==> config.mk <==
export PLATFORM = ihp-sg13g2
export DESIGN_NAME = pepper_manager_flat
export DESIGN_NICKNAME = d
export VERILOG_FILES = /design/src/rtl/pepper_manager_if.sv /design/src/rtl/pepper_manager.sv /design/src/flat_wrapper.sv
export SDC_FILE = /design/constraint.sdc
export NUM_CORES = 1
export LEC_CHECK = 0
export BUFFER_PORTS_ARGS = -buffer_cell sg13g2_buf_4
export CAP_MARGIN = 25
export CORE_AREA = 25 25 187 190
export DETAILED_ROUTE_END_ITERATION = 10
export DIE_AREA = 0 0 212 215
export PLACE_DENSITY = 0.76
export SLEW_MARGIN = 20
export SYNTH_ARGS = -nofsm -noshare
export SYNTH_HDL_FRONTEND = slang
export SYNTH_SLANG_ARGS = --single-unit
==> constraint.sdc <==
create_clock -name frame_clk -period 2.3 [get_ports frame_clk]
set_input_delay 0.46 -clock frame_clk [delete_from_list [all_inputs] [get_ports frame_clk]]
set_output_delay 0.46 -clock frame_clk [all_outputs]
set_load 0.01 [all_outputs]
==> src/rtl/pepper_manager_if.sv <==
// Signal bundle between the pepper controller and its surroundings (keyboard, motion, enemy AI).
// The master side drives the inputs; the controller sits on the slave side.
interface pepper_manager_if #(
    parameter int N_ENEMY    = 4,
    parameter int PEPPER_MAX = 5
);
    localparam int PC_W = $clog2(PEPPER_MAX + 1);

    logic [7:0]            keycode;
    logic [9:0]            ChefX;
    logic [9:0]            ChefY;
    logic                  chef_left;
    logic [10*N_ENEMY-1:0] EnemyX;
    logic [10*N_ENEMY-1:0] EnemyY;
    logic [N_ENEMY-1:0]    enemy_alive;
    logic                  refill;
    logic [PC_W-1:0]       pepper_count;
    logic                  have_pepper;
    logic                  spray_active;
    logic                  throw_pulse;
    logic [N_ENEMY-1:0]    enemy_stunned;
    logic [N_ENEMY-1:0]    enemy_flash;

    modport master (
        output keycode, ChefX, ChefY, chef_left, EnemyX, EnemyY, enemy_alive, refill,
        input  pepper_count, have_pepper, spray_active, throw_pulse, enemy_stunned, enemy_flash
    );

    modport slave (
        input  keycode, ChefX, ChefY, chef_left, EnemyX, EnemyY, enemy_alive, refill,
        output pepper_count, have_pepper, spray_active, throw_pulse, enemy_stunned, enemy_flash
    );
endinterface

==> src/rtl/pepper_manager.sv <==
// Chef pepper-spray controller: pepper supply, one spray per key press, per-enemy stun timers.
// Define PEPPER_STUN_FLASH_EN to blink enemy_flash during the last quarter of a stun.
module pepper_manager #(
    parameter int N_ENEMY      = 4,
    parameter int PEPPER_INIT  = 3,
    parameter int PEPPER_MAX   = 5,
    parameter int STUN_FRAMES  = 600,
    parameter int SPRAY_FRAMES = 8,
    parameter int HIT_DX       = 24,
    parameter int HIT_DY       = 4,
    parameter int KEY_PEPPER   = 19,
    parameter int CNT_W        = 10
) (
    input  logic             frame_clk,
    input  logic             Reset,
    pepper_manager_if.slave  bus
);
    localparam int PC_W  = $clog2(PEPPER_MAX + 1);
    localparam int TMR_W = $clog2(SPRAY_FRAMES + 1);

    localparam logic [PC_W-1:0]  CNT_INIT   = PC_W'(PEPPER_INIT);
    localparam logic [PC_W-1:0]  CNT_MAX    = PC_W'(PEPPER_MAX);
    localparam logic [TMR_W-1:0] TMR_LOAD   = TMR_W'(SPRAY_FRAMES);
    localparam logic [CNT_W-1:0] STUN_LOAD  = CNT_W'(STUN_FRAMES);
    localparam logic [10:0]      DX         = 11'(HIT_DX);
    localparam logic [10:0]      DY         = 11'(HIT_DY);
    localparam logic [7:0]       KEY_CODE   = 8'(KEY_PEPPER);

    typedef enum logic [1:0] {
        ST_IDLE     = 2'd0,
        ST_SPRAY    = 2'd1,
        ST_COOLDOWN = 2'd2
    } state_t;

    state_t             state_q, state_d;
    logic [TMR_W-1:0]   spray_tmr_q, spray_tmr_d;
    logic [PC_W-1:0]    count_q, count_d;
    logic               key_prev_q, key_prev_d;
    logic [CNT_W-1:0]   stun_cnt_q [N_ENEMY];
    logic [CNT_W-1:0]   stun_cnt_d [N_ENEMY];
    logic               have_pepper_q, have_pepper_d;
    logic               spray_active_q, spray_active_d;
    logic               throw_pulse_q, throw_pulse_d;
    logic [N_ENEMY-1:0] stunned_q, stunned_d;
    logic [N_ENEMY-1:0] flash_q, flash_d;

    logic               key_now;
    logic               accept;
    logic [N_ENEMY-1:0] hit;

    // Box test in 11 bits so chef+reach never wraps; lower bounds clamp at 0.
    function automatic logic hit_test(input logic [9:0] cx, input logic [9:0] cy,
                                      input logic [9:0] ex, input logic [9:0] ey,
                                      input logic left);
        logic [10:0] x_c, y_c, x_e, y_e, x_lo, x_hi, y_lo, y_hi;
        x_c = {1'b0, cx};
        y_c = {1'b0, cy};
        x_e = {1'b0, ex};
        y_e = {1'b0, ey};
        if (left) begin
            x_lo = (x_c >= DX) ? (x_c - DX) : 11'd0;
            x_hi = x_c;
        end else begin
            x_lo = x_c;
            x_hi = x_c + DX;
        end
        y_lo = (y_c >= DY) ? (y_c - DY) : 11'd0;
        y_hi = y_c + DY;
        return (x_e >= x_lo) && (x_e <= x_hi) && (y_e >= y_lo) && (y_e <= y_hi);
    endfunction

`ifdef PEPPER_STUN_FLASH_EN
    localparam logic [CNT_W-1:0] FLASH_BELOW = CNT_W'(STUN_FRAMES / 4);

    function automatic logic flash_of(input logic [CNT_W-1:0] c);
        return (c != {CNT_W{1'b0}}) && (c < FLASH_BELOW) && c[3];
    endfunction
`endif

    // Throw acceptance and spray FSM next state.
    always_comb begin
        state_d     = state_q;
        spray_tmr_d = spray_tmr_q;
        key_now     = (bus.keycode == KEY_CODE);
        key_prev_d  = key_now;
        accept      = key_now && !key_prev_q && (state_q == ST_IDLE) &&
                      (count_q != {PC_W{1'b0}});
        case (state_q)
            ST_IDLE: begin
                if (accept) begin
                    state_d     = ST_SPRAY;
                    spray_tmr_d = TMR_LOAD;
                end else begin
                    state_d     = ST_IDLE;
                end
            end
            ST_SPRAY: begin
                spray_tmr_d = spray_tmr_q - TMR_W'(1);
                if (spray_tmr_q == TMR_W'(1)) begin
                    state_d = key_now ? ST_COOLDOWN : ST_IDLE;
                end else begin
                    state_d = ST_SPRAY;
                end
            end
            ST_COOLDOWN: begin
                if (!key_now) begin
                    state_d = ST_IDLE;
                end else begin
                    state_d = ST_COOLDOWN;
                end
            end
            default: begin
                state_d     = ST_IDLE;
                spray_tmr_d = {TMR_W{1'b0}};
            end
        endcase
    end

    // Pepper supply: a throw and a refill on the same edge cancel out.
    always_comb begin
        count_d = count_q;
        if (accept && !bus.refill) begin
            count_d = count_q - PC_W'(1);
        end else if (!accept && bus.refill && (count_q < CNT_MAX)) begin
            count_d = count_q + PC_W'(1);
        end else begin
            count_d = count_q;
        end
        have_pepper_d  = (count_d != {PC_W{1'b0}});
        spray_active_d = (state_d == ST_SPRAY);
        throw_pulse_d  = accept;
    end

    // Per-enemy hit test and stun countdown (death beats hit beats decay).
    always_comb begin
        hit       = {N_ENEMY{1'b0}};
        stunned_d = {N_ENEMY{1'b0}};
        flash_d   = {N_ENEMY{1'b0}};
        for (int i = 0; i < N_ENEMY; i++) begin
            stun_cnt_d[i] = stun_cnt_q[i];
            hit[i] = (state_q == ST_SPRAY) && bus.enemy_alive[i] &&
                     hit_test(bus.ChefX, bus.ChefY, bus.EnemyX[10*i +: 10],
                              bus.EnemyY[10*i +: 10], bus.chef_left);
            if (!bus.enemy_alive[i]) begin
                stun_cnt_d[i] = {CNT_W{1'b0}};
            end else if (hit[i]) begin
                stun_cnt_d[i] = STUN_LOAD;
            end else if (stun_cnt_q[i] != {CNT_W{1'b0}}) begin
                stun_cnt_d[i] = stun_cnt_q[i] - CNT_W'(1);
            end else begin
                stun_cnt_d[i] = stun_cnt_q[i];
            end
            stunned_d[i] = (stun_cnt_d[i] != {CNT_W{1'b0}});
`ifdef PEPPER_STUN_FLASH_EN
            flash_d[i] = flash_of(stun_cnt_d[i]);
`else
            flash_d[i] = 1'b0;
`endif
        end
    end

    // State and output registers; reset aborts any spray or stun in progress.
    always_ff @(posedge frame_clk or posedge Reset) begin
        if (Reset) begin
            state_q        <= ST_IDLE;
            spray_tmr_q    <= {TMR_W{1'b0}};
            count_q        <= CNT_INIT;
            key_prev_q     <= 1'b0;
            have_pepper_q  <= (CNT_INIT != {PC_W{1'b0}});
            spray_active_q <= 1'b0;
            throw_pulse_q  <= 1'b0;
            stunned_q      <= {N_ENEMY{1'b0}};
            flash_q        <= {N_ENEMY{1'b0}};
            for (int i = 0; i < N_ENEMY; i++) begin
                stun_cnt_q[i] <= {CNT_W{1'b0}};
            end
        end else begin
            state_q        <= state_d;
            spray_tmr_q    <= spray_tmr_d;
            count_q        <= count_d;
            key_prev_q     <= key_prev_d;
            have_pepper_q  <= have_pepper_d;
            spray_active_q <= spray_active_d;
            throw_pulse_q  <= throw_pulse_d;
            stunned_q      <= stunned_d;
            flash_q        <= flash_d;
            for (int i = 0; i < N_ENEMY; i++) begin
                stun_cnt_q[i] <= stun_cnt_d[i];
            end
        end
    end

    assign bus.pepper_count  = count_q;
    assign bus.have_pepper   = have_pepper_q;
    assign bus.spray_active  = spray_active_q;
    assign bus.throw_pulse   = throw_pulse_q;
    assign bus.enemy_stunned = stunned_q;
    assign bus.enemy_flash   = flash_q;
endmodule

==> src/flat_wrapper.sv <==
// flat-port wrapper written by rule: the top's interface ports become plain ports
module pepper_manager_flat 
#(
    parameter int N_ENEMY      = 4,
    parameter int PEPPER_INIT  = 3,
    parameter int PEPPER_MAX   = 5,
    parameter int STUN_FRAMES  = 600,
    parameter int SPRAY_FRAMES = 8,
    parameter int HIT_DX       = 24,
    parameter int HIT_DY       = 4,
    parameter int KEY_PEPPER   = 19,
    parameter int CNT_W        = 10
)
  (frame_clk, Reset, bus_keycode, bus_ChefX, bus_ChefY, bus_chef_left, bus_EnemyX, bus_EnemyY, bus_enemy_alive, bus_refill, bus_pepper_count, bus_have_pepper, bus_spray_active, bus_throw_pulse, bus_enemy_stunned, bus_enemy_flash);
  pepper_manager_if #(.N_ENEMY(N_ENEMY), .PEPPER_MAX(PEPPER_MAX)) bus_i ();
  input  logic frame_clk;
  input  logic Reset;
  input wire logic [$bits(bus_i.keycode)-1:0] bus_keycode;
  input wire logic [$bits(bus_i.ChefX)-1:0] bus_ChefX;
  input wire logic [$bits(bus_i.ChefY)-1:0] bus_ChefY;
  input wire logic [$bits(bus_i.chef_left)-1:0] bus_chef_left;
  input wire logic [$bits(bus_i.EnemyX)-1:0] bus_EnemyX;
  input wire logic [$bits(bus_i.EnemyY)-1:0] bus_EnemyY;
  input wire logic [$bits(bus_i.enemy_alive)-1:0] bus_enemy_alive;
  input wire logic [$bits(bus_i.refill)-1:0] bus_refill;
  output wire logic [$bits(bus_i.pepper_count)-1:0] bus_pepper_count;
  output wire logic [$bits(bus_i.have_pepper)-1:0] bus_have_pepper;
  output wire logic [$bits(bus_i.spray_active)-1:0] bus_spray_active;
  output wire logic [$bits(bus_i.throw_pulse)-1:0] bus_throw_pulse;
  output wire logic [$bits(bus_i.enemy_stunned)-1:0] bus_enemy_stunned;
  output wire logic [$bits(bus_i.enemy_flash)-1:0] bus_enemy_flash;
  assign bus_i.keycode = bus_keycode;
  assign bus_i.ChefX = bus_ChefX;
  assign bus_i.ChefY = bus_ChefY;
  assign bus_i.chef_left = bus_chef_left;
  assign bus_i.EnemyX = bus_EnemyX;
  assign bus_i.EnemyY = bus_EnemyY;
  assign bus_i.enemy_alive = bus_enemy_alive;
  assign bus_i.refill = bus_refill;
  assign bus_pepper_count = bus_i.pepper_count;
  assign bus_have_pepper = bus_i.have_pepper;
  assign bus_spray_active = bus_i.spray_active;
  assign bus_throw_pulse = bus_i.throw_pulse;
  assign bus_enemy_stunned = bus_i.enemy_stunned;
  assign bus_enemy_flash = bus_i.enemy_flash;
  pepper_manager #(.N_ENEMY(N_ENEMY), .PEPPER_INIT(PEPPER_INIT), .PEPPER_MAX(PEPPER_MAX), .STUN_FRAMES(STUN_FRAMES), .SPRAY_FRAMES(SPRAY_FRAMES), .HIT_DX(HIT_DX), .HIT_DY(HIT_DY), .KEY_PEPPER(KEY_PEPPER), .CNT_W(CNT_W)) u_core (.frame_clk(frame_clk), .Reset(Reset), .bus(bus_i));
endmodule
==> results.py, run 1 <==
metrics = {
    "run_status": {
        "outcome": "complete, no violations",
    },
    "sta": {
        "slew_viol_final": 0,
        "max_freq_ghz": 0.471,
        "worst_pin_slew_ns": 0.382,
        "setup_viol": 0,
        "min_period_ns": 2.12,
        "slew_headroom_pct": 84.8,
        "fin_skew_ns": 0.00400,
        "drv_fanout": 0,
        "fin_crit_sh_pct": 92.4,
        "rsz0062_at_grt": "false",
        "hold_violations": 0,
        "holdWs_ns": 0.304,
        "finalWorstSetupSlack_ns": 0.175,
    },
    "route": {
        "drt_iter0_markers": 665,
        "drc": 0,
        "vias_per_cell": 6.65,
        "totalWireLength_mm": 34.6,
        "routed-via-count": 9192,
        "drt-pass1-iter-count": 5,
        "wl_metal4_mm": 1.39,
        "avgRoutedWirePerCell_um": 25.1,
        "wl_metal2_mm": 18.2,
        "detail-route-antenna-nets": 0,
        "wl_metal3_mm": 14.9,
    },
    "critical_path": {
        "crit_type": "primary input to register",
        "cp-end-kind": "register",
        "startpoint": "bus_ChefX[5]",
        "critPathLaunchType": "primary input",
        "cp_max_fo": 5,
        "cp_data_required_time_ns": 2.36,
        "ff2ff_path_depth": 9,
        "r2r-start": "u_core.stun_cnt_q[20]",
        "worstPathArrival_ns": 2.18,
    },
    "placed_design": {
        "pre_cts_slack_ns": -0.0418,
        "globalplace.congestion": 0.538,
        "dp_hpwl_mm": 29.3,
        "dp.cells": 1373,
        "port_buffers": 125,
    },
    "finish": {
        "final_cell_mix": "o21ai_1 (158), buf_4 (126), a21oi_1 (115), buf_1 (110), nor2_1 (104)",
        "drive_above_1_share_pct": 12.9,
        "syn_to_final_growth_pct": 13.0,
        "fin_nets": 1500,
        "n_antenna_cell": 0,
        "final_cells": 1382,
        "fillers": 1543,
        "layout_commonest_cell": "o21ai_1",
    },
    "synth": {
        "netlist_top_cells_area": "dfrbpq_1 (19%), o21ai_1 (10%), a21oi_1 (7.4%), nor2_1 (5.3%), a221oi_1 (4.3%)",
        "yosysUniqueCellTypes": 38,
        "synth.largest_area_cell": "dfrbpq_1",
        "synth_top_area_share_pct": 19.4,
        "synth.avg_cell_area_um2": 11.4,
        "ys_warn_count": 1,
        "ys_ff_latch": 56,
        "ys_seq_area_share_pct": 19.4,
        "syn_inst": 1242,
        "syn_area_um2": 14200,
    },
    "floorplanning": {
        "die_area_um2": 45600,
        "initial_core_util_pct": 54.0,
        "io_pins": 130,
        "num_tap_cells": 0,
        "core_area_um2": 26200,
        "fp.dieH_um": 215,
        "die_w_um": 212,
        "row_count": 43,
    },
    "clocking": {
        "clock-sinks": 56,
        "h-tree-depth": 3,
        "clk_path_buf_depth": 2,
        "cts_tree": "built",
        "clock_latency_ns": 0.17,
        "path_clk_slew_ns": 0.03,
        "cts_buffers": 9,
        "cts_root_buf": "buf_8",
    },
    "grt": {
        "antenna_found_initial": 0,
        "grt_first_pass_wirelength_mm": 55.1,
        "grt_start_max_net_pins": 9,
        "grt_usage_pct": 9.95,
        "grt-ovfl-total": 0,
        "grt_pass1_vias": 8829,
    },
    "power": {
        "power_mw": 4.19,
        "power.switching_fraction_pct": 31.4,
        "ir_drop_v": 0.00834,
        "internal-power_mw": 2.87,
        "p_sw_mw": 1.32,
        "pwr-share-comb_pct": 41.4,
        "power_frac_clock_pct": 12.2,
        "p_leak_nw": 709,
        "power.density_nw_per_um2": 262,
        "seq_power_share_pct": 46.4,
    },
    "min_path": {
        "hp-start": "u_core.stun_cnt_q[19]",
        "hold_depth": 2,
        "hold_path.class": "register to register",
    },
    "job": {
        "cap_violations": 0,
    },
}
-- cells in the mapped netlist (all sizes together) --
| cell | instances |
|---|---|
| xor2 | 8 |
| tielo | 1 |
| mux2 | 9 |
| inv | 68 |
| nand3 | 50 |
| a21oi | 118 |
| and3 | 6 |
| nor2 | 107 |
| or3 | 9 |
| a21o | 34 |
| nor3 | 53 |
| nand2 | 81 |
| nor4 | 30 |
| nand3b | 4 |
| and4 | 9 |
| or4 | 7 |
| o21ai | 158 |
| a22oi | 43 |
| nor2b | 58 |
| dfrbpq | 56 |
| a221oi | 42 |
| and2 | 23 |
| buf | 122 |
| xnor2 | 32 |
| nand2b | 62 |
| nand4 | 24 |
| or2 | 28 |
-- timing repair --
item	in CTS	in global routing
setup buffers	0	0
gates resized for setup	0	1
setup endpoints to repair	0	6
hold buffers	0	0
-- cells by family (layout without fill, tap and decap cells) --
| logic type | Yosys count | in the layout | synth area share (%) |
|---|---|---|---|
| other | 1 | 4 | 0.0513 |
| muxes | 9 | 9 | 1.15 |
| xor gates and xnor gates | 40 | 40 | 4.10 |
| DFF | 56 | 56 | 19.4 |
| and+or+nand+nor | 551 | 551 | 35.8 |
| buffers and inverters | 190 | 327 | 11.0 |
| AOI/OAI and AO/OA | 395 | 395 | 28.5 |
-- power groups by stage --
| stage | Sequential (mW) | Combinational, mW | Clock [mW] |
|---|---|---|---|
| after floorplan | 1.90 | 1.29 | 0 |
| after global placement | 1.94 | 1.68 | 0 |
| after detailed placement | 1.95 | 1.72 | 0 |
| after CTS | 1.94 | 1.73 | 0.518 |
| after global routing | 1.97 | 1.92 | 0.550 |
| final | 1.94 | 1.73 | 0.511 |
-- per-layer routing --
layer | GRT usage (%) | share of wire [%]
Metal2 | 25.7 | 53
Metal3 | 15.3 | 43
Metal4 | 0 | 4.0
Metal5 | 0 | 0.20
-- state kept, by name (all words and copies together), names as in the netlist --
name                      count
u_core.stun_cnt_q            40
u_core.bus.enemy_stunned      4
u_core.spray_tmr_q            4
u_core.bus.pepper_count       3
u_core.state_q                2
u_core.bus.have_pepper        1
u_core.bus.throw_pulse        1
u_core.key_prev_q             1
-- worst max-delay path: stages --
cell and delay (ns):
buf_4 0.07, nand2b_1 0.17, nor4_1 0.38, a21o_1 0.17, or2_1 0.08, o21ai_1 0.07, and4_1 0.11, or4_1 0.25
nor4_2 0.17, buf_1 0.16, or2_1 0.09
-- stage by stage --
stage                     setup TNS (ns)  cell area (um2)  utilization [%]
after CTS                              0            16000             61.0
after global placement           -0.0181            15800             60.2
after detailed placement          -0.159            15800             60.2
after global routing                   0            16000             61.0
after floorplan                        0            14200                -
final                                  0            16000             61.0
-- final timing paths --
check / end / slack [ns]
worst max-delay path: u_core.stun_cnt_q[3] / 0.18
worst min-delay path: u_core.stun_cnt_q[19] / 0.30
worst max register to register: u_core.bus.enemy_stunned[1] / 0.40
worst min register to register: u_core.stun_cnt_q[19] / 0.30
max in group asynchronous: u_core.stun_cnt_q[8] / 1.15
min in group asynchronous: u_core.stun_cnt_q[26] / 0.58
-- area by class of cell --
class	count	area, um2	share of cell area [%]
multi-input combinational	995	9860	61.6
timing repair buffer	250	2780	17.4
sequential	56	2740	17.1
inverter	68	374	2.34
clock buffer	9	212	1.33
tie	4	29.0	0.181
Power figures use the tool's default switching activity.
==> run 2: changes to the inputs <==
Settings changed: RECOVER_POWER from default to 100.
==> results.py, run 2 (synthesized netlist as in run 1, its figures left out) <==
metrics = {
    "grt": {
        "grt_usage_pct": 9.95,
        "antenna_found_initial": 0,
        "grt_pass1_vias": 8829,
        "grt_first_pass_wirelength_mm": 55.1,
        "grt_start_max_net_pins": 9,
        "grt-ovfl-total": 0,
    },
    "finish": {
        "n_antenna_cell": 0,
        "syn_to_final_growth_pct": 12.6,
        "design_area_um2": 15900,
        "fillers": 1552,
        "final_cell_mix": "o21ai_1 (158), buf_1 (120), a21oi_1 (115), buf_4 (113), nor2_1 (104)",
        "register_area_um2": 2740,
        "layout_commonest_cell": "o21ai_1",
        "drive_above_1_share_pct": 11.8,
        "multi_input_area_um2": 9860,
        "regMostFlops": "u_core.stun_cnt_q",
        "largest_reg_flops": 40,
        "fin_nets": 1500,
        "final_cells": 1382,
    },
    "floorplanning": {
        "core_area_um2": 26200,
        "die_area_um2": 45600,
        "num_tap_cells": 0,
        "fp.dieH_um": 215,
        "row_count": 43,
        "die_w_um": 212,
        "io_pins": 130,
        "initial_core_util_pct": 54.0,
    },
    "critical_path": {
        "max_stage_delay_ns": 0.38,
        "cp-end-kind": "register",
        "critPathLaunchType": "primary input",
        "crit_top_cell": "or2_1",
        "crit_type": "primary input to register",
        "worstPathArrival_ns": 2.19,
        "crit_chain": "buf_4 > nand2b_1 > nor4_1 > a21o_1 > or2_1 > o21ai_1 > and4_1 > or4_1 > nor4_2 > buf_1 > or2_1",
        "cp_data_required_time_ns": 2.36,
        "cp_slowest_cell": "nor4_1",
        "cp_max_fo": 5,
    },
    "route": {
        "vias_per_cell": 6.66,
        "drc": 0,
        "routed-via-count": 9209,
        "drt-pass1-iter-count": 5,
        "avgRoutedWirePerCell_um": 25.1,
        "totalWireLength_mm": 34.6,
        "detail-route-antenna-nets": 0,
        "drt_iter0_markers": 661,
    },
    "clocking": {
        "cts_tree": "built",
        "clock_latency_ns": 0.17,
        "cts_buffers": 9,
        "path_clk_slew_ns": 0.03,
        "cts_root_buf": "buf_8",
        "clk_path_buf_depth": 2,
        "clock-sinks": 56,
        "h-tree-depth": 3,
        "cts_setup_buffers": 0,
    },
    "sta": {
        "hold_violations": 0,
        "rsz0062_at_grt": "false",
        "drv_fanout": 0,
        "slew_viol_final": 0,
        "fin_crit_sh_pct": 92.7,
        "finalWorstSetupSlack_ns": 0.169,
        "slew_headroom_pct": 84.5,
        "worst_pin_slew_ns": 0.388,
        "holdWs_ns": 0.304,
        "fin_skew_ns": 0.00411,
        "setup_viol": 0,
        "min_period_ns": 2.13,
        "max_freq_ghz": 0.469,
    },
    "placed_design": {
        "dp.cells": 1373,
        "port_buffers": 125,
        "dpl_cell_area_um2": 15800,
        "globalplace.congestion": 0.538,
        "dp_hpwl_mm": 29.3,
        "pre_cts_slack_ns": -0.0418,
    },
    "run_status": {
        "outcome": "complete, no violations",
    },
    "power": {
        "ir_drop_v": 0.00606,
        "p_leak_nw": 709,
        "power.density_nw_per_um2": 261,
    },
    "job": {
        "cap_violations": 0,
    },
    "min_path": {
        "hold_path.class": "register to register",
    },
}
## run 2: cell types whose count changed in the layout (fill, tap and decap cells not counted)
cell	before	now
buf_1	110	120
buf_2	12	10
buf_4	126	113
dlygate4sd2_1	0	5
## run 2: critical path, delay by kind of cell
kind / cells / cell delay (ns)
AO/OA/AOI/OAI: 2 / 0.24
buffers and inverters: 2 / 0.23
AND/OR/NAND/NOR: 7 / 1.25
## run 2: worst paths after layout
kind	start	to	slack, ns	cells past startpoint
setup / recovery	bus_ChefX[5]	u_core.stun_cnt_q[3]	0.17	11
hold / removal	u_core.stun_cnt_q[19]	u_core.stun_cnt_q[19]	0.30	2
setup reg to reg	u_core.stun_cnt_q[20]	u_core.bus.enemy_stunned[1]	0.40	9
hold reg to reg	u_core.stun_cnt_q[19]	u_core.stun_cnt_q[19]	0.30	2
max in group asynchronous	Reset	u_core.stun_cnt_q[8]	0.91	5
min in group asynchronous	Reset	u_core.stun_cnt_q[26]	0.72	2
## run 2: metrics by stage
stage          utilization, %  power [mW]  setup TNS [ns]
2_1_floorplan               -        3.19               0
3_3_place_gp             60.2        3.62         -0.0181
3_5_place_dp             60.2        3.67          -0.159
4_1_cts                  61.0        4.19               0
5_1_grt                  60.8        4.41               0
6_report                 60.8        4.15               0
## run 2: cell type report
type | instances | share of cell area, %
multi-input cells | 995 | 61.9
flip-flops and latches | 56 | 17.2
repair buffers | 250 | 17.1
inverters | 68 | 2.34
clock buffers | 9 | 1.33
tie cells | 4 | 0.182
## run 2: timing repair
| item | in CTS | in global routing |
|---|---|---|
| setup endpoints to repair | 0 | 6 |
| hold buffers | 0 | 0 |
| resized for setup | 0 | 1 |
## run 2: routing by layer
layer	wire length [um]	vias to the layer above	share of wire [%]	GRT usage [%]
Metal1	-	4707	-	-
Metal2	18200	4189	53	25.7
Metal4	1470	9	4.3	0
Metal3	14900	304	43	15.3
Metal5	63	-	0.18	0
## run 2: report_power, final
| group | switching (mW) | internal (mW) |
|---|---|---|
| registers | 0.167 | 1.77 |
| logic | 0.923 | 0.781 |
| clock network | 0.221 | 0.288 |
| total | 1.31 | 2.84 |
==> run 3: changes to the inputs <==
Settings changed: ABC_AREA from default to 1, CORE_AREA 25 25 187 190 to 25 25 158 161, CTS_BUF_LIST from default to sg13g2_buf_16, DIE_AREA 0 0 212 215 to 0 0 183 186, PLACE_DENSITY 0.76 to 0.83.
==> results.py, run 3 <==
metrics = {
    "power": {
        "ir_drop_v": 0.00481,
        "p_leak_nw": 397,
        "power_mw": 4.55,
        "power.density_nw_per_um2": 373,
    },
    "synth": {
        "synth_most_common_cell": "nand2_1",
        "yosysUniqueCellTypes": 33,
        "synth_top_area_share_pct": 27.3,
        "netlist_top_cells_area": "dfrbpq_1 (27%), nand2_1 (17%), inv_1 (7.5%), nor2_1 (7.4%), a22oi_1 (6.4%)",
        "ys_ff_latch": 56,
        "ys_warn_count": 1,
        "syn_area_um2": 10100,
        "synth.largest_area_cell": "dfrbpq_1",
        "ys_seq_area_share_pct": 27.3,
        "synthTopCellsByCount": "nand2_1 (240), inv_1 (138), nor2_1 (102)",
        "synth.avg_cell_area_um2": 10.9,
        "ys.flop_type": "dfrbpq_1",
        "syn_inst": 925,
    },
    "grt": {
        "grt-ovfl-total": 0,
        "antenna_found_initial": 0,
        "grt_first_pass_wirelength_mm": 35.3,
        "grt_usage_pct": 8.72,
        "grt_start_max_net_pins": 9,
        "grt_pass1_vias": 6078,
    },
    "critical_path": {
        "cp_max_fo": 7,
        "reg2reg_to": "u_core.bus.enemy_stunned[3]",
        "crit_type": "primary input to register",
        "cp_data_required_time_ns": 2.35,
        "cp-end-kind": "register",
        "worstPathArrival_ns": 2.16,
        "critPathLaunchType": "primary input",
        "ff2ff_path_depth": 16,
        "r2r-start": "u_core.stun_cnt_q[0]",
        "r2r_setup_slack_ns": 0.44,
    },
    "finish": {
        "drive_above_1_share_pct": 18.5,
        "fin_nets": 1191,
        "largest_reg_flops": 40,
        "final_cell_mix": "nand2_1 (240), inv_1 (138), buf_4 (113), nor2_1 (104), a22oi_1 (59)",
        "regMostFlops": "u_core.stun_cnt_q",
        "syn_to_final_growth_pct": 21.4,
        "final_cells": 1073,
        "n_antenna_cell": 0,
        "layout_commonest_cell": "nand2_1",
    },
    "floorplanning": {
        "num_tap_cells": 0,
        "die_w_um": 183,
        "io_pins": 130,
        "fp.dieH_um": 186,
        "core_area_um2": 17500,
        "initial_core_util_pct": 57.4,
        "row_count": 35,
        "die_area_um2": 34000,
    },
    "route": {
        "totalWireLength_mm": 22.0,
        "detail-route-antenna-nets": 0,
        "drt_iter0_markers": 302,
        "routed-via-count": 5969,
        "avgRoutedWirePerCell_um": 20.5,
        "drt-pass1-iter-count": 5,
        "drc": 0,
        "vias_per_cell": 5.56,
    },
    "sta": {
        "slew_headroom_pct": 88.7,
        "setup_viol": 0,
        "hold_violations": 0,
        "setup-tns-final_ns": 0,
        "rsz0062_at_grt": "false",
        "slew_viol_final": 0,
        "max_freq_ghz": 0.474,
        "drv_fanout": 0,
        "worst_pin_slew_ns": 0.282,
        "fin_crit_sh_pct": 91.7,
        "min_period_ns": 2.11,
        "fin_skew_ns": 0.00497,
    },
    "placed_design": {
        "dp.cells": 1059,
        "port_buffers": 125,
        "dp_hpwl_mm": 18.8,
        "globalplace.congestion": 0.547,
    },
    "clocking": {
        "path_clk_slew_ns": 0.02,
        "clock_latency_ns": 0.16,
        "cts_root_buf": "buf_16",
        "clk_path_buf_depth": 2,
        "postCtsHoldBufs": 0,
        "cts_tree": "built",
        "clock-sinks": 56,
        "cts_buffers": 9,
        "h-tree-depth": 3,
    },
    "min_path": {
        "hp-start": "u_core.stun_cnt_q[20]",
        "hold_path.class": "register to register",
        "hold_depth": 1,
        "worst_hold_path.endpoint": "u_core.stun_cnt_q[20]",
    },
    "job": {
        "cap_violations": 0,
    },
    "run_status": {
        "outcome": "complete, no violations",
    },
}
-- run 3: changes by cell type in the layout (fill, tap and decap cells not counted), sizes merged, moves of 42 or more --
cell	previous run	this run
nand2	81	264
o21ai	158	45
buf	254	157
inv	68	150
a21oi	118	61
nor2b	58	16
nor3	53	11
-- run 3: worst max-delay path, cell delays in order --
cell and delay, ns:
buf_4 0.06, inv_1 0.08, nand4_1 0.19, nor2_1 0.15, nand2_2 0.08, nor2_2 0.14
nor2b_2 0.10, a22oi_1 0.09, nand2_1 0.07, nand2_1 0.05, nand2_1 0.07, nor2_2 0.06
nand3_1 0.21, nand2_2 0.13, a21oi_1 0.07, nor2_1 0.09, nand2_2 0.06
-- run 3: area by class of cell --
class,count,area [um2]
inverter,150,842
fill,972,5300
tie,4,29.0
sequential,56,2740
timing repair buffer,152,1950
multi-input combinational,702,6250
clock buffer,9,408
-- run 3: how the worst max path moves through the flow --
| stage | startpoint | slack (ns) | to | cells past startpoint |
|---|---|---|---|---|
| after CTS | bus_ChefX[9] | 0.10 | u_core.bus.enemy_stunned[0] | 19 |
| after floorplan | bus_ChefY[2] | 0.44 | u_core.bus.enemy_stunned[2] | 18 |
| after global routing | bus_ChefY[2] | 0.002 | u_core.bus.enemy_stunned[3] | 18 |
| final | bus_ChefY[5] | 0.19 | u_core.bus.enemy_stunned[2] | 17 |
| after detailed placement | bus_ChefX[9] | -0.05 | u_core.bus.enemy_stunned[0] | 19 |
| after global placement | bus_ChefX[9] | 0.03 | u_core.bus.enemy_stunned[0] | 17 |
-- run 3: logic make-up after synthesis --
family,synth area share [%]
compound gates,17.1
xor+xnor,3.89
buf+inv,10.4
flops,27.3
other cells,0.0721
simple gates,41.3
-- run 3: timing repair --
action	CTS	global route
gates resized for setup	0	1
setup buffers	0	5
setup endpoints to repair	0	6
-- run 3: power by group --
part	total, mW	internal, mW	switching, mW
clock	0.825	0.568	0.256
sequential	2.00	1.84	0.155
combinational	1.73	0.741	0.992
total	4.55	3.15	1.40
-- run 3: metal layers --
layer | global-route usage, % | routed length [um] | up-vias
Metal5 | 0 | 0 | -
Metal4 | 0 | 594 | 0
Metal3 | 14.1 | 9750 | 124
Metal2 | 21.6 | 11700 | 2554
Metal1 | - | - | 3291
-- run 3: stage by stage --
stage	hold WS, ns	cell area (um2)	worst slack [ns]	utilization [%]
floorplan	0.279	10100	0.439	-
global placement	0.300	11900	0.0252	67.7
detailed placement	0.305	11900	-0.0502	67.7
finish	0.306	12200	0.190	69.7
global route	0.328	12200	0.00250	69.7
CTS	0.312	12300	0.101	70.0
